The PDK used here is IHP SG13G2 with a modified .lib file: the timing, capacitance and power values were changed, while the .lef, .gds and wire RC files are unchanged. All results below are for the modified .lib, and differ from what the original PDK gives.

## src/rtl/min_sad_tracker_mv.sv

```systemverilog
// rtl/min_sad_tracker_mv.sv - running minimum-SAD tracker for motion-vector search
//
// Purpose: consumes one candidate SAD per valid cycle, tracks the smallest value
// and its 0-based arrival index, and presents the result once NUM_CAND samples
// have been seen. The result is held until the consumer acknowledges it.
//
// Ports:
//   in_clk        clock, rising edge
//   in_rst        asynchronous active-high reset
//   in_start      single-cycle request to begin (or restart) a search
//   in_sad        candidate SAD, SAD_WIDTH bits, unsigned
//   in_sad_valid  in_sad is valid this cycle
//   in_ack        consumer has taken the result
//   out_min_sad   final minimum SAD
//   out_min_idx   arrival index of the minimum
//   out_done      result valid, held until acknowledged
//   out_busy      high while searching
//   out_overrun   sticky: a sample arrived while not searching

module min_sad_tracker_mv #(
    parameter int SAD_WIDTH = 16,
    parameter int IDX_WIDTH = 9,
    parameter int NUM_CAND  = 289,
    parameter int TIE_LAST  = 0
) (
    input  logic                 in_clk,
    input  logic                 in_rst,
    input  logic                 in_start,
    input  logic [SAD_WIDTH-1:0] in_sad,
    input  logic                 in_sad_valid,
    input  logic                 in_ack,
    output logic [SAD_WIDTH-1:0] out_min_sad,
    output logic [IDX_WIDTH-1:0] out_min_idx,
    output logic                 out_done,
    output logic                 out_busy,
    output logic                 out_overrun
);

    typedef enum logic [1:0] {
        S_IDLE   = 2'd0,
        S_SEARCH = 2'd1,
        S_DONE   = 2'd2
    } state_t;

    localparam logic [IDX_WIDTH-1:0] LAST_IDX = IDX_WIDTH'(NUM_CAND - 1);
    localparam logic [SAD_WIDTH-1:0] SAD_ONES = {SAD_WIDTH{1'b1}};

    state_t                 state_q, state_d;
    logic [SAD_WIDTH-1:0]   run_min_q, run_min_d;
    logic [IDX_WIDTH-1:0]   run_idx_q, run_idx_d;
    logic [IDX_WIDTH-1:0]   cnt_q, cnt_d;
    logic [SAD_WIDTH-1:0]   min_sad_q, min_sad_d;
    logic [IDX_WIDTH-1:0]   min_idx_q, min_idx_d;
    logic                   overrun_q, overrun_d;

    logic                   better;
    logic                   take;
    logic [SAD_WIDTH-1:0]   new_min;
    logic [IDX_WIDTH-1:0]   new_idx;

    // Candidate comparison; the first sample of a search is always taken so an
    // all-ones SAD still yields a valid index.
    always_comb begin
        better  = (TIE_LAST != 0) ? (in_sad <= run_min_q) : (in_sad < run_min_q);
        take    = (cnt_q == '0) || better;
        new_min = take ? in_sad : run_min_q;
        new_idx = take ? cnt_q  : run_idx_q;
    end

    always_comb begin
        state_d   = state_q;
        run_min_d = run_min_q;
        run_idx_d = run_idx_q;
        cnt_d     = cnt_q;
        min_sad_d = min_sad_q;
        min_idx_d = min_idx_q;
        overrun_d = overrun_q;

        if (in_start) begin
            // Start is honoured in every state: it begins a fresh search,
            // aborting one in progress or implicitly acknowledging a result.
            state_d   = S_SEARCH;
            run_min_d = SAD_ONES;
            run_idx_d = '0;
            cnt_d     = '0;
            overrun_d = 1'b0;
        end else begin
            case (state_q)
                S_IDLE: begin
                    if (in_sad_valid) overrun_d = 1'b1;
                end
                S_SEARCH: begin
                    if (in_sad_valid) begin
                        run_min_d = new_min;
                        run_idx_d = new_idx;
                        if (cnt_q == LAST_IDX) begin
                            // Last candidate: publish including this sample and
                            // hold the counter rather than wrapping it.
                            state_d   = S_DONE;
                            min_sad_d = new_min;
                            min_idx_d = new_idx;
                        end else begin
                            cnt_d = cnt_q + IDX_WIDTH'(1);
                        end
                    end
                end
                S_DONE: begin
                    if (in_sad_valid) overrun_d = 1'b1;
                    if (in_ack)       state_d   = S_IDLE;
                end
                default: state_d = S_IDLE;
            endcase
        end
    end

    always_ff @(posedge in_clk or posedge in_rst) begin
        if (in_rst) begin
            state_q   <= S_IDLE;
            run_min_q <= SAD_ONES;
            run_idx_q <= '0;
            cnt_q     <= '0;
            min_sad_q <= '0;
            min_idx_q <= '0;
            overrun_q <= 1'b0;
        end else begin
            state_q   <= state_d;
            run_min_q <= run_min_d;
            run_idx_q <= run_idx_d;
            cnt_q     <= cnt_d;
            min_sad_q <= min_sad_d;
            min_idx_q <= min_idx_d;
            overrun_q <= overrun_d;
        end
    end

    assign out_min_sad = min_sad_q;
    assign out_min_idx = min_idx_q;
    assign out_done    = (state_q == S_DONE);
    assign out_busy    = (state_q == S_SEARCH);
    assign out_overrun = overrun_q;

endmodule

```

## config.mk

```make
export PLATFORM = ihp-sg13g2
export DESIGN_NAME = min_sad_tracker_mv
export DESIGN_NICKNAME = d
export VERILOG_FILES = /design/src/rtl/min_sad_tracker_mv.sv
export SDC_FILE = /design/constraint.sdc
export NUM_CORES = 1
export LEC_CHECK = 0
export ABC_AREA = 1
export BUFFER_PORTS_ARGS = -buffer_cell sg13g2_buf_2
export CAP_MARGIN = 20
export CORE_UTILIZATION = 25
export DETAILED_ROUTE_END_ITERATION = 8
export LIB_FILES = /design/modified/sg13g2_stdcell_typ_1p20V_25C.lib
export PLACE_DENSITY_LB_ADDON = 0.3
export SYNTH_ARGS = -nofsm -noshare
export SYNTH_HDL_FRONTEND = slang
export SYNTH_SLANG_ARGS = --single-unit
```

## constraint.sdc

```tcl
create_clock -name in_clk -period 1.45 [get_ports in_clk]
set_input_delay 0.2175 -clock in_clk [delete_from_list [all_inputs] [get_ports in_clk]]
set_output_delay 0.2175 -clock in_clk [all_outputs]
set_load 0.03 [all_outputs]
```

## ihp-sg13g2_excerpts/config.mk

```make
# From ihp-sg13g2/config.mk (excerpt)
# The design's config.mk overrides what is set with ?=.
export DONT_USE_CELLS += \
sg13g2_lgcp_1 \
sg13g2_sighold \
sg13g2_slgcp_1 \
sg13g2_dfrbp_2
export IO_PLACER_V ?= Metal2
export IO_PLACER_H ?= Metal3
export CORE_MARGIN ?= 17.5
export PLACE_DENSITY ?= 0.65
export MIN_ROUTING_LAYER    ?= Metal2
export MAX_ROUTING_LAYER    ?= Metal5
```

## ihp-sg13g2_excerpts/tech.lef

```lef
# From ihp-sg13g2/lef/sg13g2_tech.lef (excerpt)
LAYER Metal2
  TYPE ROUTING ;
  DIRECTION VERTICAL ;
  PITCH 0.48 ;
  WIDTH 0.20 ;
END Metal2
LAYER Metal3
  TYPE ROUTING ;
  DIRECTION HORIZONTAL ;
  PITCH 0.42 ;
  WIDTH 0.20 ;
END Metal3
LAYER Metal4
  TYPE ROUTING ;
  DIRECTION VERTICAL ;
  PITCH 0.48 ;
  WIDTH 0.20 ;
END Metal4
LAYER Metal5
  TYPE ROUTING ;
  DIRECTION HORIZONTAL ;
  PITCH 0.42 ;
  WIDTH 0.20 ;
END Metal5
# From ihp-sg13g2/lef/sg13g2_stdcell.lef (excerpt)
SITE CoreSite
  CLASS CORE ;
  SIZE 0.48 BY 3.78 ;
END CoreSite
```

## ihp-sg13g2_excerpts/setRC.tcl

```tcl
# From ihp-sg13g2/setRC.tcl (excerpt)
# Resistance in kohm and capacitance in pF, per um of wire. Final timing uses extracted values instead.
set_layer_rc -layer Metal2 -resistance 2.53519E-03 -capacitance 1.69121E-04
set_layer_rc -layer Metal3 -resistance 1.54329E-03 -capacitance 1.82832E-04
set_layer_rc -layer Metal4 -resistance 6.31424E-04 -capacitance 1.66454E-04
set_layer_rc -layer Metal5 -resistance 6.84051E-04 -capacitance 8.57431E-05
set_wire_rc -signal -resistance 2.07259E-03 -capacitance 1.73072E-04
set_wire_rc -clock -resistance 2.48603E-03 -capacitance 1.44812E-04
```

## ihp-sg13g2_excerpts/modified/cells.lib

```liberty
/* modified .lib: these are not the original PDK's values */
/* Excerpt of the modified library that the flow read. It holds, for a selection of cell families,
   the type with the most total area after synthesis (run 1). Some cells of the worst setup path
   after synthesis (run 1) are included. Delay tables are given for some arcs of that path, cut to
   the rows and columns near its slews and loads. Where several tables fit an arc's edges, the
   slowest sets its delay; tables that set no delay on this path are left out. Further tables are
   examples, with their first few index points only. Everything else is left out. */
/* /design/modified/sg13g2_stdcell_typ_1p20V_25C.lib (modified) */
library (sg13g2_stdcell_typ_1p20V_25C) {
  delay_model : table_lookup;
  capacitive_load_unit (1,pf);
  leakage_power_unit : "1pW";
  time_unit : "1ns";
  voltage_unit : "1V";
  nom_voltage : 1.2;
  power_lut_template (POWER_7x7ds1) {
    variable_1 : input_transition_time;
    variable_2 : total_output_net_capacitance;
  }
  lu_table_template (TIMING_DELAY_7x7ds1) {
    variable_1 : input_net_transition;
    variable_2 : total_output_net_capacitance;
  }
  power_lut_template (passive_POWER_7x1ds1) {
    variable_1 : input_transition_time;
  }
  cell (sg13g2_a21oi_1) {
    area : 9.072;
    cell_leakage_power : 114.477;
    pin (Y) {
      direction : "output";
      function : "!((A1*A2)+B1)";
      max_capacitance : 0.3;
      timing () {
        related_pin : "A1";
        timing_sense : negative_unate;
        timing_type : combinational;
        cell_rise (TIMING_DELAY_7x7ds1) {
          index_1 ("0.0186, 0.0966, 0.174");
          index_2 ("0.001, 0.0234");
          values ( \
            "0.0483175, 0.184064", \
            "0.0748272, 0.217497", \
            "0.0893387, 0.245606" \
          );
        }
      }
    }
    pin (A1) {
      direction : "input";
      capacitance : 0.00277281;
      rise_capacitance : 0.00274705;
      fall_capacitance : 0.00279857;
    }
    pin (A2) {
      direction : "input";
      capacitance : 0.00280553;
      rise_capacitance : 0.00284815;
      fall_capacitance : 0.00276291;
    }
    pin (B1) {
      direction : "input";
      capacitance : 0.00264803;
      rise_capacitance : 0.0027129;
      fall_capacitance : 0.00258317;
    }
  }
  cell (sg13g2_and2_1) {
    area : 9.072;
    cell_leakage_power : 141.738;
    pin (X) {
      direction : "output";
      function : "(A*B)";
      max_capacitance : 0.3;
      timing () {
        related_pin : "A";
        timing_sense : positive_unate;
        timing_type : combinational;
        cell_rise (TIMING_DELAY_7x7ds1) {
          index_1 ("0.0186, 0.0966, 0.174");
          index_2 ("0.001, 0.0234");
          values ( \
            "0.053701, 0.109416", \
            "0.0797746, 0.136278", \
            "0.0968849, 0.154058" \
          );
        }
      }
    }
    pin (A) {
      direction : "input";
      capacitance : 0.00310192;
      rise_capacitance : 0.00310413;
      fall_capacitance : 0.0030997;
    }
    pin (B) {
      direction : "input";
      capacitance : 0.00309407;
      rise_capacitance : 0.00315919;
      fall_capacitance : 0.00302894;
    }
  }
  cell (sg13g2_buf_1) {
    area : 7.2576;
    cell_leakage_power : 94.8726;
    pin (X) {
      direction : "output";
      function : "A";
      max_capacitance : 0.3;
      timing () {
        related_pin : "A";
        timing_sense : positive_unate;
        timing_type : combinational;
        cell_rise (TIMING_DELAY_7x7ds1) {
          index_1 ("0.0186, 0.0966");
          index_2 ("0.0234, 0.039, 0.0648");
          values ( \
            "0.121081, 0.166836, 0.24236", \
            "0.156689, 0.202519, 0.277925" \
          );
        }
      }
    }
    pin (A) {
      direction : "input";
      capacitance : 0.00276134;
      rise_capacitance : 0.00279713;
      fall_capacitance : 0.00272554;
    }
  }
  cell (sg13g2_dfrbpq_1) {
    area : 48.9888;
    cell_leakage_power : 587.093;
    pin (Q) {
      direction : "output";
      function : "IQ";
      max_capacitance : 0.3;
      timing () {
        related_pin : "CLK";
        timing_sense : non_unate;
        timing_type : rising_edge;
        cell_rise (TIMING_DELAY_7x7ds1) {
          index_1 ("0.0186, 0.0966, 0.174");
          index_2 ("0.001, 0.0234, 0.039");
          values ( \
            "0.0922241, 0.130718, 0.156274", \
            "0.114391, 0.153224, 0.178849", \
            "0.129536, 0.168297, 0.193916" \
          );
        }
      }
    }
    pin (CLK) {
      direction : "input";
      capacitance : 0.00246502;
      rise_capacitance : 0.00264272;
      fall_capacitance : 0.00225769;
      internal_power () {
        rise_power (passive_POWER_7x1ds1) {
          index_1 ("0.0186, 0.0966");
          values ( \
            "0.0110468, 0.0106605" \
          );
        }
      }
    }
    pin (D) {
      direction : "input";
      capacitance : 0.00126346;
      rise_capacitance : 0.00125448;
      fall_capacitance : 0.00127245;
    }
    pin (RESET_B) {
      direction : "input";
      capacitance : 0.00452713;
      rise_capacitance : 0.00453597;
      fall_capacitance : 0.00451976;
    }
    ff (IQ,IQN) {
      clear : "RESET_B'";
      clocked_on : "CLK";
      next_state : "D";
    }
  }
  cell (sg13g2_inv_1) {
    area : 5.4432;
    cell_leakage_power : 88.2045;
    pin (Y) {
      direction : "output";
      function : "!(A)";
      max_capacitance : 0.3;
      timing () {
        related_pin : "A";
        timing_sense : negative_unate;
        timing_type : combinational;
        cell_rise (TIMING_DELAY_7x7ds1) {
          index_1 ("0.0186, 0.0966");
          index_2 ("0.001, 0.0234, 0.039");
          values ( \
            "0.0180969, 0.0747093, 0.112761", \
            "0.0350534, 0.112094, 0.151661" \
          );
        }
      }
    }
    pin (A) {
      direction : "input";
      capacitance : 0.00286745;
      rise_capacitance : 0.0029192;
      fall_capacitance : 0.00281571;
    }
  }
  cell (sg13g2_mux2_1) {
    area : 18.144;
    cell_leakage_power : 354.728;
    pin (X) {
      direction : "output";
      function : "(!S*A0)+(S*A1)";
      max_capacitance : 0.3;
      timing () {
        related_pin : "A0";
        timing_sense : positive_unate;
        timing_type : combinational;
        cell_rise (TIMING_DELAY_7x7ds1) {
          index_1 ("0.0186, 0.0966");
          index_2 ("0.001, 0.0234");
          values ( \
            "0.0474351, 0.0898365", \
            "0.068758, 0.111359" \
          );
        }
      }
      internal_power () {
        related_pin : "S";
        rise_power (POWER_7x7ds1) {
          index_1 ("0.0186, 0.0966, 0.174");
          index_2 ("0.001, 0.0234");
          values ( \
            "0.010166, 0.0105923", \
            "0.0100637, 0.0104683", \
            "0.0100287, 0.0103541" \
          );
        }
      }
    }
    pin (A0) {
      direction : "input";
      capacitance : 0.00255811;
      rise_capacitance : 0.00259717;
      fall_capacitance : 0.00251903;
    }
    pin (A1) {
      direction : "input";
      capacitance : 0.00265384;
      rise_capacitance : 0.00269275;
      fall_capacitance : 0.00261493;
    }
    pin (S) {
      direction : "input";
      capacitance : 0.00464629;
      rise_capacitance : 0.00468886;
      fall_capacitance : 0.00460371;
    }
  }
  cell (sg13g2_nand2_1) {
    area : 7.2576;
    cell_leakage_power : 103.994;
    pin (Y) {
      direction : "output";
      function : "!(A*B)";
      max_capacitance : 0.3;
      timing () {
        related_pin : "B";
        timing_sense : negative_unate;
        timing_type : combinational;
        cell_fall (TIMING_DELAY_7x7ds1) {
          index_1 ("0.0186, 0.0966");
          index_2 ("0.001, 0.0234");
          values ( \
            "0.0336585, 0.123048", \
            "0.0573066, 0.158458" \
          );
        }
      }
      internal_power () {
        related_pin : "B";
        rise_power (POWER_7x7ds1) {
          index_1 ("0.0186, 0.0966, 0.174");
          index_2 ("0.001, 0.0234, 0.039");
          values ( \
            "0.00341431, 0.00367255, 0.00362935", \
            "0.00314729, 0.00343428, 0.00344337", \
            "0.00335092, 0.00332634, 0.00339129" \
          );
        }
      }
    }
    pin (A) {
      direction : "input";
      capacitance : 0.00346312;
      rise_capacitance : 0.00351317;
      fall_capacitance : 0.00341306;
    }
    pin (B) {
      direction : "input";
      capacitance : 0.00357374;
      rise_capacitance : 0.00371524;
      fall_capacitance : 0.00343224;
    }
  }
  cell (sg13g2_nand2_2) {
    area : 10.8864;
    pin (Y) {
      direction : "output";
      function : "!(A*B)";
      max_capacitance : 0.6;
      timing () {
        related_pin : "A";
        timing_sense : negative_unate;
        timing_type : combinational;
        cell_fall (TIMING_DELAY_7x7ds1) {
          index_1 ("0.0186, 0.0966");
          index_2 ("0.001, 0.0468");
          values ( \
            "0.0266486, 0.123348", \
            "0.0467176, 0.16309" \
          );
        }
      }
    }
    pin (A) {
      direction : "input";
      capacitance : 0.00670994;
      rise_capacitance : 0.00682106;
      fall_capacitance : 0.00659884;
    }
    pin (B) {
      direction : "input";
      capacitance : 0.00685576;
      rise_capacitance : 0.00714277;
      fall_capacitance : 0.00656874;
    }
  }
  cell (sg13g2_nor2_1) {
    area : 7.2576;
    cell_leakage_power : 95.362;
    pin (Y) {
      direction : "output";
      function : "!(A+B)";
      max_capacitance : 0.3;
      timing () {
        related_pin : "B";
        timing_sense : negative_unate;
        timing_type : combinational;
        cell_fall (TIMING_DELAY_7x7ds1) {
          index_1 ("0.0186, 0.0966");
          index_2 ("0.001, 0.0234");
          values ( \
            "0.0223775, 0.0752154", \
            "0.0440604, 0.122177" \
          );
        }
      }
    }
    pin (A) {
      direction : "input";
      capacitance : 0.0031319;
      rise_capacitance : 0.00310255;
      fall_capacitance : 0.00316126;
    }
    pin (B) {
      direction : "input";
      capacitance : 0.00300663;
      rise_capacitance : 0.00308255;
      fall_capacitance : 0.0029307;
    }
  }
  cell (sg13g2_nor4_2) {
    area : 21.7728;
    pin (Y) {
      direction : "output";
      function : "!(A+B+C+D)";
      max_capacitance : 0.6;
      timing () {
        related_pin : "A";
        timing_sense : negative_unate;
        timing_type : combinational;
        cell_rise (TIMING_DELAY_7x7ds1) {
          index_1 ("0.0186, 0.0966");
          index_2 ("0.001, 0.0468, 0.078");
          values ( \
            "0.113428, 0.393836, 0.581904", \
            "0.139393, 0.420362, 0.609105" \
          );
        }
      }
    }
    pin (A) {
      direction : "input";
      capacitance : 0.00593165;
      rise_capacitance : 0.00586312;
      fall_capacitance : 0.00600016;
    }
    pin (B) {
      direction : "input";
      capacitance : 0.00588867;
      rise_capacitance : 0.0058708;
      fall_capacitance : 0.00590654;
    }
    pin (C) {
      direction : "input";
      capacitance : 0.00584222;
      rise_capacitance : 0.00587115;
      fall_capacitance : 0.00581329;
    }
    pin (D) {
      direction : "input";
      capacitance : 0.00569999;
      rise_capacitance : 0.00589024;
      fall_capacitance : 0.00550974;
    }
  }
  cell (sg13g2_o21ai_1) {
    area : 9.072;
    cell_leakage_power : 159.566;
    pin (Y) {
      direction : "output";
      function : "!((A1+A2)*B1)";
      max_capacitance : 0.3;
      timing () {
        related_pin : "B1";
        timing_sense : negative_unate;
        timing_type : combinational;
        when : "(!A1 * A2)";
        cell_fall (TIMING_DELAY_7x7ds1) {
          index_1 ("0.0966, 0.174");
          index_2 ("0.001, 0.0234");
          values ( \
            "0.0431077, 0.13852", \
            "0.0523795, 0.166873" \
          );
        }
      }
    }
    pin (A1) {
      direction : "input";
      capacitance : 0.0032704;
      rise_capacitance : 0.00336025;
      fall_capacitance : 0.00318055;
    }
    pin (A2) {
      direction : "input";
      capacitance : 0.00324038;
      rise_capacitance : 0.00342171;
      fall_capacitance : 0.00305905;
    }
    pin (B1) {
      direction : "input";
      capacitance : 0.00311334;
      rise_capacitance : 0.00320063;
      fall_capacitance : 0.00302605;
    }
  }
  cell (sg13g2_xnor2_1) {
    area : 14.5152;
    cell_leakage_power : 340.842;
    pin (Y) {
      direction : "output";
      function : "!(A^B)";
      max_capacitance : 0.3;
      timing () {
        related_pin : "A";
        timing_sense : non_unate;
        timing_type : combinational;
        cell_rise (TIMING_DELAY_7x7ds1) {
          index_1 ("0.0186, 0.0966, 0.174");
          index_2 ("0.001, 0.0234");
          values ( \
            "0.0375333, 0.128626", \
            "0.0565371, 0.150822", \
            "0.0683426, 0.169993" \
          );
        }
      }
    }
    pin (A) {
      direction : "input";
      capacitance : 0.00601532;
      rise_capacitance : 0.00605083;
      fall_capacitance : 0.0059798;
    }
    pin (B) {
      direction : "input";
      capacitance : 0.00544449;
      rise_capacitance : 0.00546728;
      fall_capacitance : 0.0054217;
    }
  }
}
```

The following results are with the modified .lib, not the original.
# Word-level counts from Yosys, hierarchy flattened
# Cells that the tools add are included.
dict set report word_totals {
  in_bits 21
  ff_bits 62
  word_cells 50
}
dict set report op_classes {
  n_bitwise 1
  addsub 1
  n_mux 20
  n_reduce_logical 12
  eq_ne 8
  n_lt_le_gt_ge 1
}
# op n
set ops {}
lappend ops {{2-to-1 mux 9 bit} 8}
lappend ops {{2-to-1 mux 16 bit} 4}
lappend ops {{less-than comparator 16 bit} 1}
lappend ops {{adder 9 x 1 -> 9 bit (second input constant)} 1}
lappend ops {{== test 9 bit (second input constant)} 1}
lappend ops {{logical NOT 9 bit} 1}
lappend ops {{2-to-1 mux 2 bit} 4}
lappend ops {{AND reduction 4 bit} 2}
lappend ops {{!= test 3 bit (second input constant)} 2}
lappend ops {{one-hot mux 2 bit (3 select lines)} 1}
lappend ops {{nonzero test 2 bit} 3}
lappend ops {{!= test 2 bit (second input constant)} 2}
lappend ops {{AND reduction 2 bit} 2}
lappend ops {{2-to-1 mux 1 bit} 3}
lappend ops {{!= test 3 x 2 -> 1 bit (second input constant)} 1}
lappend ops {{AND reduction 3 bit} 1}
lappend ops {{== test 2 x 1 -> 1 bit (second input constant)} 1}
lappend ops {{== test 2 bit (second input constant)} 1}
lappend ops {{logical NOT 2 bit} 1}
lappend ops {{OR reduction 2 bit} 1}
lappend ops {{logical OR 1 bit} 1}
lappend ops {{inverter 1 bit} 1}

# Depth between registers and ports, before layout
# Gate-level depths: netlist (run 1).
dict set report depth {
  word_depth 6
  mapped_depth 17
  ltp_nobuf 16
}

# Worst setup path after synthesis (run 1)
# OpenSTA, ideal clock, no wires.
dict set report synth_path {
  path_kind {input-to-reg}
  from {input in_sad[11]}
  to {register min_sad_q[0] (netlist: out_min_sad[0])}
  setup_ps 68
  t_arrival_ps 1190
  path_buffers 1
  path_slack_ps 192
  path_stages 12
  path_cell_list {nor2_1 > nor4_2 > o21ai_1 > nor3_1 > nand2_1 > nand2_1 > nand2_2 > nand2_2 > buf_1 > nand3_1 > nand2_1 > mux2_1}
}
dict set report synth_via {
  elab_chain_len 3
}
# item line
set synth_rtl {}
lappend synth_rtl {{from (decl)} 29} ;# input logic [SAD_WIDTH-1:0] in_sad,
lappend synth_rtl {{less-than comparator 16 bit} 64} ;# better = (TIE_LAST != 0) ? (in_sad <= run_min_q) : (in_sad < run_min_q);
lappend synth_rtl {{logical OR 1 bit} 65} ;# take = (cnt_q == '0) || better;
lappend synth_rtl {{2-to-1 mux 16 bit} 66} ;# new_min = take ? in_sad : run_min_q;
lappend synth_rtl {{to (signal assigned)} 130} ;# min_sad_q <= min_sad_d;
lappend synth_rtl {{to (decl)} 52} ;# logic [SAD_WIDTH-1:0] min_sad_q, min_sad_d;
# Every way passes these cells.
# A chain may end at the register's enable or synchronous reset.

# Final worst setup path (run 1)
dict set report layout_path {
  from {register run_min_q[3]}
  to {register min_sad_q[8] (netlist: out_min_sad[8])}
}
dict set report layout_via {
  elab_chain_len 3
}
# item line
set layout_rtl {}
lappend layout_rtl {{from (decl)} 49} ;# logic [SAD_WIDTH-1:0] run_min_q, run_min_d;
lappend layout_rtl {{from (signal assigned)} 127} ;# run_min_q <= run_min_d;
lappend layout_rtl {{less-than comparator 16 bit} 64}
lappend layout_rtl {{logical OR 1 bit} 65}
lappend layout_rtl {{2-to-1 mux 16 bit} 66}
# Every way passes these cells.

# The excerpt's cells in the synthesized netlist (run 1)
# lib_cell n total_area_um2
set synth_cell_usage {}
lappend synth_cell_usage {dfrbpq_1 62 3037.3}
lappend synth_cell_usage {nand2_1 124 899.9}
lappend synth_cell_usage {mux2_1 25 453.6}
lappend synth_cell_usage {inv_1 45 244.9}
lappend synth_cell_usage {nor2_1 17 123.4}
lappend synth_cell_usage {a21oi_1 12 108.9}
lappend synth_cell_usage {buf_1 14 101.6}
lappend synth_cell_usage {o21ai_1 11 99.8}
lappend synth_cell_usage {nand2_2 4 43.5}
lappend synth_cell_usage {and2_1 3 27.2}
lappend synth_cell_usage {nor4_2 1 21.8}
lappend synth_cell_usage {xnor2_1 1 14.5}
lappend synth_cell_usage {{types not in the excerpt (14)} 90 868.9}
lappend synth_cell_usage {total 409 6045.4}

# Worst setup path after synthesis (run 1), arc by arc
# OpenSTA, ideal clock, no wires.
dict set report synth_path_start {
  path_kind {input-to-reg}
  port_arrival_ns 0.2175
}
# lib_cell pins edges input_transition_ns load_cap_pF cell_delay_ns
set synth_arcs {}
lappend synth_arcs {nor2_1 B->Y rise->fall 0.0000 0.0088 0.0335}
lappend synth_arcs {nor4_2 A->Y fall->rise 0.0417 0.0059 0.1510}
lappend synth_arcs {o21ai_1 B1->Y rise->fall 0.1147 0.0029 0.0538}
lappend synth_arcs {nor3_1 C->Y fall->rise 0.0394 0.0037 0.0878}
lappend synth_arcs {nand2_1 B->Y rise->fall 0.0907 0.0034 0.0663}
lappend synth_arcs {nand2_1 A->Y fall->rise 0.0382 0.0068 0.0442}
lappend synth_arcs {nand2_2 A->Y rise->fall 0.0496 0.0202 0.0786}
lappend synth_arcs {nand2_2 A->Y fall->rise 0.0722 0.0157 0.0573}
lappend synth_arcs {buf_1 A->X rise->rise 0.0524 0.0350 0.1705}
lappend synth_arcs {nand3_1 A->Y rise->fall 0.1580 0.0069 0.1203}
lappend synth_arcs {nand2_1 B->Y fall->rise 0.0981 0.0026 0.0560}
lappend synth_arcs {mux2_1 A0->X rise->rise 0.0387 0.0012 0.0534}
dict set report synth_capture {
  t_arrival_ns 1.1903
  required_ns 1.3823
  path_slack_ns 0.1920
}

The following results are with the modified .lib, not the original.
==> results of run 1 <==
==> layout by cell type, fill, tap and decap left out, drive strengths merged, types with 3 or more instances in the layout <==
master,n
nor2,18
a22oi,5
buf,119
nand4,4
nand2b,6
nor3,5
dfrbpq,62
inv,45
a21oi,12
mux2,25
and2,3
nand3,60
nand2,128
o21ai,11
==> power breakdown <==
group	total (mW)	internal (mW)	switching [mW]
Clock	3.03	2.36	0.671
Combinational	0.483	0.224	0.258
Sequential	2.42	2.39	0.0314
==> how the worst max path moves through the flow <==
stage / start / to / slack [ps]
global placement: in_sad[1] / run_idx_q[0] / -9
finish: run_min_q[3] / out_min_sad[8] / 130
floorplan: in_sad[11] / out_min_sad[0] / 190
CTS: run_min_q[2] / run_min_q[13] / 120
global route: run_min_q[10] / run_idx_q[0] / -20
detailed placement: in_sad[1] / run_min_q[13] / -50
==> state kept, by name (all words and copies together), names as in the netlist <==
name,cells
out_min_idx,9
run_min_q,16
cnt_q,9
state_q,2
out_overrun,1
out_min_sad,16
run_idx_q,9
==> timing repair <==
action	4_1_cts	5_1_grt
resized for setup	0	12
endpoints found under the setup margin	0	38
setup buffers	0	2
==> metal layers <==
metal   up-vias  GRT usage [%]
Metal5        -              0
Metal1     1591              -
Metal2     1281           11.3
Metal3       45           7.65
Metal4        0              0
==> kinds of logic (layout without fill, tap and decap cells) <==
kind of cell | Yosys count | in the layout | share of synthesized area [%]
flip-flops | 62 | 62 | 50.2
XOR/XNOR | 2 | 2 | 0.480
AO/OA/AOI/OAI | 30 | 30 | 4.80
AND/OR/NAND/NOR | 228 | 228 | 30.6
buffers and inverters | 62 | 164 | 6.36
multiplexers | 25 | 25 | 7.50
==> through the flow <==
stage	worst slack [ps]	total power [mW]	TNS, ps
2_1_floorplan	192	2.72	0
3_3_place_gp	-8.82	2.89	-30.9
3_5_place_dp	-52.7	2.90	-1300
4_1_cts	124	5.96	0
5_1_grt	-20.9	6.11	-110
6_report	132	5.94	0
==> area by class of cell <==
class / instances / area, um2 / area share (%)
Inverter: 45 / 245 / 3.20
Clock buffer: 19 / 764 / 9.97
Timing Repair Buffer: 100 / 973 / 12.7
Multi-Input combinational cell: 285 / 2640 / 34.5
Sequential cell: 62 / 3040 / 39.7
==> reports/metrics.cfg, run 1 <==
[synth]
synthDistinctLibCells=26
synth_top_area_cell=dfrbpq_1
ys.flop_type=dfrbpq_1
syn_nets=430
yosysTopAreaCellShare_pct=50.2
synth_most_common_cell=nand2_1
synth_area_per_cell_um2=14.8
synthTopCellsByCount=124 x nand2_1, 62 x dfrbpq_1, 60 x nand3_1
synthTopCellsByArea=dfrbpq_1 50%, nand2_1 15%, nand3_1 9.0%
ys_warn_count=1
syn-instance-count=409
synth-seq-cells=62
syn-cell-area_um2=6050
ys_seq_area_share_pct=50.2

[power_and_ir_drop]
ir_drop_mv=21.1
p_leak_nw=1470
power_density_nw_per_um2=775

[setup_path]
cp.required_ps=1720
cp-end-kind=flip-flop
cp.arrival_ps=1590
ff2ff_setup_slack_ps=130
rr_endpoint=out_min_sad[8]
reg2regPathDepth=18
slowest_delay_ps=120
cp.depth=18
crit_type=reg -> reg
cp_max_fo=8
crit_path_start_kind=flip-flop
path_delay_family=simple AND/OR/NAND/NOR gates
cp_slowest_cell=dfrbpq_1
crit_path_cell_trace=inv_1 > o21ai_1 > nor2_1 > o21ai_1 > nand2_1 > nand2_1 > nand2_2 > nand2_2 > nand2_1 > nand2_2 > nand2_2 > nand2_2 > nand2_2 > buf_8 > buf_8 > nand2_1 > nand2_1 > mux2_1
r2r-start=run_min_q[3]
path_buf_inv=3
critPathMostFrequentCell=nand2_2

[route]
drtIter0Drc=105
top_layer_used=Metal4
drc_errors=0
drt-metal2-wl_um=6360
ant_nets=0
metal4_length_um=305
via_per_inst=5.71
wl_per_cell_um=23.9
vias=2917
wl_um=12200
metal3_length_um=5540
drtPass1Iterations=4

[placed_design]
dp_cells=490
dp_hpwl_um=9600
gp_congestion=0.483
place_area_um2=6790
port_buffers=48

[global_routing]
grt_max_degree=17
grt_pass1_vias=3030
grt_antenna_before_repair=0
grt_pass1_wl_um=19400
grt_util_all_layers_pct=4.65
grt_overflow=0

[clock_tree]
path_clk_slew_ps=30
clock_latency_ps=340
cts_hold_repair.buffers=0
root_buffer=buf_8
numCtsBuffers=17
cts_num_sinks=62
htree_levels=4
cts_tree=built
cts_buffer_depth=2

[final_layout]
fill_cells=1579
diodes=0
area_delta_synth_final_pct=26.8
fin_util_pct=32.7
fin_area_um2=7660
instances_no_fill=511
nets=532
drive_above_1_share_pct=18.6

[hold_path]
holdPathEnd=out_overrun
holdPathStages=2
hold_class=in -> reg
hold_start=in_start

[sta]
period_needed_ps=1320
hold_slack_ps=66.5
max_freq_mhz=759
fin_crit_sh_pct=90.9
setup_viol=0
drv_fanout=1
max_slew.worst_pin.slew_ps=234
finalMaxSlewViolations=0
hold_viol_final=0
relSlewSlack_pct=90.7
fin_skew_ps=7.16

[floorplanning]
core.rowCount=40
tap_cells=0
fp.dieH_um=191
start_util_pct=25.8
die_x_um=191
core_um2=23400
pin_count=49
die-area_um2=36300

[status]
status=finished with violations
violations=fanout limit

[job]
drv_cap=0

Power figures use the tool's default switching activity.
==> run 2, diff against run 1 <==
--- a/config.mk
+++ b/config.mk
@@ -5,7 +5,7 @@
 export SDC_FILE = /design/constraint.sdc
 export NUM_CORES = 1
 export LEC_CHECK = 0
-export ABC_AREA = 1
+export ABC_AREA = 0
 export BUFFER_PORTS_ARGS = -buffer_cell sg13g2_buf_2
 export CAP_MARGIN = 20
 export CORE_UTILIZATION = 25
The following results are with the modified .lib, not the original.
==> run 2 against run 1 <==
  * The run still ends with fanout limit unresolved
  * Maximum frequency fell by 3.0%
  * Design area rose by 0.21%
  * Critical path type unchanged
  * Hold slack improved by 6.5 ps
  * Largest power group unchanged
  * Sequential share of layout area fell by 0.061 points
  * Synthesized cell count fell by 12%
  * Utilization rose by 0.070 points
  * Flip-flop and latch count did not move
  * Highest routed layer unchanged
  * Power fell by 3.3%
==> reports/metrics.cfg, run 2 <==
[placed_design]
dp_cells=455  ; -7.1%
gp_congestion=0.481  ; -0.52%
place_area_um2=6820  ; +0.45%
port_buffers=48  ; unchanged
dp_hpwl_um=9150  ; -4.7%
dp_slack_ps=-131  ; -77.9 ps

[setup_path]
rr_endpoint=run_min_q[7]
cp-end-kind=flip-flop
critPathLaunch=cnt_q[3]
cp.arrival_ps=1630  ; +40 ps
slowest_delay_ps=210  ; +90 ps
r2r-start=cnt_q[3]
ff2ff_setup_slack_ps=90  ; -40 ps
path_buf_inv=3  ; unchanged
crit_path_cell_trace=nor4_2 > nand3_1 > buf_1 > a221oi_1 > buf_1 > and2_2 > buf_2 > mux2_1
critPathMostFrequentCell=buf_1
reg2regPathDepth=8  ; -10
crit_type=reg -> reg
cp_max_fo=4  ; -4
cp.required_ps=1720  ; about the same
path_delay_family=simple AND/OR/NAND/NOR gates
crit_path_start_kind=flip-flop
cp.depth=8  ; -10
endpoint=run_min_q[7]
cp_slowest_cell=a221oi_1

[final_layout]
drive_above_1_share_pct=18.0  ; -0.60 points
diodes=0  ; unchanged
final_cell_mix=60 x buf_1, 60 x dfrbpq_1, 55 x buf_2, 37 x nor2_1, 37 x nand2_1
fin_area_um2=7680  ; +0.21%
fill_cells=1562  ; -1.1%
multi_input_area_um2=2730  ; +3.3%
fin_util_pct=32.8  ; +0.070 points
instances_no_fill=478  ; -6.5%
seq_area_um2=3040  ; about the same
nets=499  ; -6.2%
area_delta_synth_final_pct=27.3

[status]
violations=fanout limit
status=finished with violations

[power_and_ir_drop]
power.total_mw=5.74  ; -3.3%
power_density_nw_per_um2=748  ; -3.5%
ir_drop_mv=16.5  ; -22%
p_leak_nw=1480  ; +0.29%

[clock_tree]
cts_num_sinks=62  ; unchanged
path_clk_slew_ps=30  ; about the same
cts_tree=built
numCtsBuffers=17  ; unchanged
cts_buffer_depth=2  ; unchanged
root_buffer=buf_8
clock_latency_ps=340  ; about the same
htree_levels=4  ; unchanged
cts_hold_repair.buffers=0  ; unchanged

[synth]
synth_most_common_cell=dfrbpq_1
synthTopCellsByCount=62 x dfrbpq_1, 38 x nand2_1, 38 x nor2_1
synthDistinctLibCells=28  ; +7.7%
synth-seq-cells=62  ; unchanged
syn-cell-area_um2=6030  ; -0.21%
yosysTopAreaCellShare_pct=50.3  ; +0.11 points
synthTopCellsByArea=dfrbpq_1 50%, mux2_1 6.6%, nand3_1 5.4%
ys_seq_area_share_pct=50.3  ; +0.11 points
syn_nets=382  ; -11%
synth_top_area_cell=dfrbpq_1
synth_area_per_cell_um2=16.7  ; +13%
syn-instance-count=361  ; -12%
ys_warn_count=1  ; unchanged
ys.flop_type=dfrbpq_1

[sta]
fin_skew_ps=6.89  ; -0.271 ps
fin_crit_sh_pct=93.7  ; +2.8 points
period_needed_ps=1360  ; +40.3 ps
setup_viol=0  ; unchanged
finalWorstSetupSlack_ps=91.8  ; -40.3 ps
drv_fanout=1  ; unchanged
hold_slack_ps=73.0  ; +6.47 ps
relSlewSlack_pct=90.0  ; -0.68 points
max_freq_mhz=736  ; -3.0%
max_slew.worst_pin.slew_ps=251  ; +17.1 ps
rsz0062_at_grt=true
final.setup.tns_ps=0  ; unchanged
hold_viol_final=0  ; unchanged
finalMaxSlewViolations=0  ; unchanged

[route]
drc_errors=0  ; unchanged
via_per_inst=5.70  ; about the same
drtPass1Iterations=4  ; unchanged
ant_nets=0  ; unchanged
drtIter0Drc=104  ; -0.95%
wl_um=11800  ; -3.7%
vias=2726  ; -6.5%
wl_per_cell_um=24.6  ; +3.0%

[global_routing]
grt_util_all_layers_pct=4.67  ; +0.020 points
grt_max_degree=17  ; unchanged
grt_pass1_wl_um=19200  ; -0.89%
grt_pass1_vias=3030  ; unchanged
grt_antenna_before_repair=0  ; unchanged
grt_overflow=0  ; unchanged

[floorplanning]
die_x_um=190  ; about the same
tap_cells=0  ; unchanged
core.rowCount=40  ; unchanged
fp.dieH_um=190  ; about the same
die-area_um2=36200  ; -0.17%
start_util_pct=25.7  ; -0.054 points
pin_count=49  ; unchanged
core_um2=23400  ; unchanged

[job]
drv_cap=0  ; unchanged

[hold_path]
hold_class=in -> reg

## run 2: report_power, final
part | total, mW | switching (mW) | internal, mW
clock | 3.03 | 0.666 | 2.36
sequential | 2.38 | 0.0259 | 2.35
combinational | 0.337 | 0.143 | 0.194
total | 5.74 | 0.835 | 4.91
## run 2: cell families after synthesis
kind of cell    after synthesis  synth area share [%]
compound gates               42                  7.15
xor+xnor                     18                  4.33
buf+inv                      33                  4.66
flops                        62                  50.3
mux                          22                  6.62
simple gates                184                  26.9
## run 2: cell type report
cell class              count  share of cell area (%)
clock buffers              19                    9.95
inverters                  11                   0.780
multi-input cells         266                    35.6
flip-flops and latches     62                    39.6
repair buffers            120                    14.1
## run 2: how the worst min path moves through the flow
stage / depth (start not counted) / slack, ps / start / endpoint
floorplan: 2 / 180 / run_idx_q[5] / out_min_idx[5]
global placement: 2 / 180 / out_min_idx[7] / out_min_idx[7]
detailed placement: 2 / 180 / out_min_idx[4] / out_min_idx[4]
CTS: 3 / 60 / in_sad[5] / run_min_q[5]
global route: 3 / 40 / in_sad_valid / out_overrun
finish: 4 / 70 / in_ack / state_q[1]
## run 2: tightest hold or removal path, stage by stage
cell and delay (ps):
buf_2 50, inv_1 20, a22oi_1 60, nor2_1 40
## run 2: repair_timing
item | 4_1_cts | 5_1_grt
resized for setup | 0 | 14
setup buffers | 0 | 4
gates cloned | 0 | 0
pin swaps | 1 | 4
endpoints found under the setup margin | 1 | 44
## run 2: metal layers
metal   up-vias  global-route usage [%]  routed length [um]
Metal1     1508                       -                   -
Metal2     1200                    11.7                6470
Metal3       18                    7.33                5160
Metal4        0                  0.0737                 125
Metal5        -                       0                   0
==> run 3, diff against run 2 <==
--- a/config.mk
+++ b/config.mk
@@ -12,6 +12,7 @@
 export DETAILED_ROUTE_END_ITERATION = 8
 export LIB_FILES = /design/modified/sg13g2_stdcell_typ_1p20V_25C.lib
 export PLACE_DENSITY_LB_ADDON = 0.3
+export SETUP_SLACK_MARGIN = 0.5
 export SYNTH_ARGS = -nofsm -noshare
 export SYNTH_HDL_FRONTEND = slang
 export SYNTH_SLANG_ARGS = --single-unit
The following results are with the modified .lib, not the original.
==> run 3 against run 2 <==
  * The flow still finishes with violations (fanout limit)
  * Global-route usage grew 0.19 points
  * Clock skew decreased by 1.2 ps
  * Design area rose by 3.3%
  * Critical path depth up 1
  * Routed wire length increased by 3.6%
  * Clock power barely moved
  * Maximum frequency is 2.1% higher
  * Sequential power about the same
  * Cell count down 0.63%
  * Combinational power increased by 9.2%
==> reports/metrics.cfg, run 3 (synthesis gave the netlist of run 2 again) <==
[clock_tree]
numCtsBuffers=17  ; unchanged
root_buffer=buf_8
cts_buffer_depth=2  ; unchanged
cts_tree=built
htree_levels=4  ; unchanged
clock_latency_ps=340  ; about the same
path_clk_slew_ps=30  ; about the same
cts_num_sinks=62  ; unchanged

[sta]
period_needed_ps=1330  ; -27.7 ps
drv_fanout=1  ; unchanged
max_freq_mhz=752  ; +2.1%
fin_crit_sh_pct=91.8  ; -1.9 points
max_slew.worst_pin.slew_ps=231  ; -20.7 ps
finalWorstSetupSlack_ps=119  ; +27.7 ps
fin_skew_ps=5.71  ; -1.17 ps
rsz0062_at_grt=true
hold_viol_final=0  ; unchanged
relSlewSlack_pct=90.8  ; +0.83 points
finalMaxSlewViolations=0  ; unchanged
hold_slack_ps=42.0  ; -31.0 ps
setup_viol=0  ; unchanged
final.setup.tns_ps=0  ; unchanged

[route]
drc_errors=0  ; unchanged
wl_um=12200  ; +3.6%
vias=2727  ; +0.037%
via_per_inst=5.74  ; +0.67%
ant_nets=0  ; unchanged
drtIter0Drc=209  ; +100%
wl_per_cell_um=25.6  ; +4.2%
drtPass1Iterations=4  ; unchanged

[final_layout]
final_common_cell=dfrbpq_1
area_delta_synth_final_pct=31.5
diodes=0  ; unchanged
drive_above_1_share_pct=24.2  ; +6.2 points
final_cell_mix=59 x dfrbpq_1, 54 x buf_2, 44 x buf_1, 36 x nand3_1
multi_input_area_um2=2790  ; +2.3%
nets=496  ; -0.60%
seq_area_um2=3040  ; about the same
fill_cells=1529  ; -2.1%
instances_no_fill=475  ; -0.63%

[status]
status=finished with violations
violations=fanout limit

[power_and_ir_drop]
p_leak_nw=1470  ; -0.76%
power_density_nw_per_um2=728  ; -2.6%
ir_drop_mv=8.43  ; -49%

[global_routing]
grt_util_all_layers_pct=4.86  ; +0.19 points
grt_max_degree=17  ; unchanged
grt_overflow=0  ; unchanged
grt_pass1_vias=2991  ; -1.3%
grt_antenna_before_repair=0  ; unchanged
grt_pass1_wl_um=19800  ; +3.2%

[placed_design]
gp_congestion=0.484  ; +0.73%
dp_cells=440  ; -3.3%
dp_slack_ps=-40.0  ; +90.6 ps
dp_hpwl_um=9130  ; -0.13%
port_buffers=48  ; unchanged

[floorplanning]
tap_cells=0  ; unchanged
core_um2=23400  ; unchanged
core.rowCount=40  ; unchanged
die_x_um=190  ; unchanged
start_util_pct=25.7  ; unchanged
fp.dieH_um=190  ; unchanged
die-area_um2=36200  ; unchanged
pin_count=49  ; unchanged

[setup_path]
cp-end-kind=flip-flop
slowest_delay_ps=220  ; about the same
cp.arrival_ps=1590  ; -40 ps
crit_path_cell_trace=nor4_2 > nand3_1 > buf_4 > buf_1 > a221oi_1 > buf_4 > buf_16 > mux2_1 > o21ai_1
crit_type=reg -> reg
cp.required_ps=1710  ; about the same
path_buf_inv=4  ; +1
critPathMostFrequentCell=buf_4
crit_path_start_kind=flip-flop
cp_slowest_cell=buf_4
cp_max_fo=8  ; +4
path_delay_family=buffers and inverters

[job]
drv_cap=0  ; unchanged

[hold_path]
hold_class=in -> async

run 3: cell count changes in the layout (fill, tap and decap cells not counted), moves of 3 or more:
| cell | change |
|---|---|
| buf_1 | -16 |
| buf_4 | +7 |
| buf_8 | +5 |
| nand2_1 | -3 |
| nand2_2 | +3 |
| nor2_1 | -3 |
| nor2_2 | +3 |
run 3: repair_timing:
action	in CTS	in global routing
pin swaps	34	17
setup buffers	13	3
hold buffers	0	0
hold endpoints to repair	0	0
endpoints found under the setup margin	61	63
gates resized for setup	24	14
run 3: power by group:
group	internal [mW]	total, mW	switching, mW
Clock	2.36	3.03	0.664
Sequential	2.35	2.38	0.0272
Combinational	0.217	0.368	0.151
Total	4.93	5.77	0.843
run 3: worst paths after layout:
kind | slack, ps | depth (start not counted) | from | to
setup / recovery | 120 | 9 | cnt_q[3] | out_min_sad[0]
hold / removal | 40 | 2 | in_rst | out_min_idx[8]
setup reg to reg | 120 | 9 | cnt_q[3] | out_min_sad[0]
hold reg to reg | 180 | 2 | out_min_idx[3] | out_min_idx[3]
max in group asynchronous | 890 | 4 | in_rst | out_min_sad[6]
min in group in_clk | 60 | 3 | in_sad[0] | run_min_q[0]
run 3: area by class of cell:
| cell class | count | area share, % |
|---|---|---|
| Timing Repair Buffer | 117 | 16.0 |
| Clock buffer | 19 | 9.63 |
| Multi-Input combinational cell | 266 | 35.2 |
| Inverter | 11 | 0.778 |
| Sequential cell | 62 | 38.4 |
run 3: stage by stage:
step	util [%]	total power [mW]	instance area, um2
floorplan	-	2.61	6130
CTS	33.3	5.79	7810
global placement	28.9	2.71	6770
finish	33.8	5.77	7930
detailed placement	28.9	2.71	6780
global route	33.8	5.94	7930
run 3: routing by layer:
metal / global-route usage (%) / wire length (um) / part of all wire, % / vias up
Metal1: - / - / - / 1496
Metal2: 12.4 / 6650 / 55 / 1203
Metal3: 7.53 / 5330 / 44 / 28
Metal4: 0.0369 / 192 / 1.6 / 0
Metal5: 0 / 0 / 0 / -
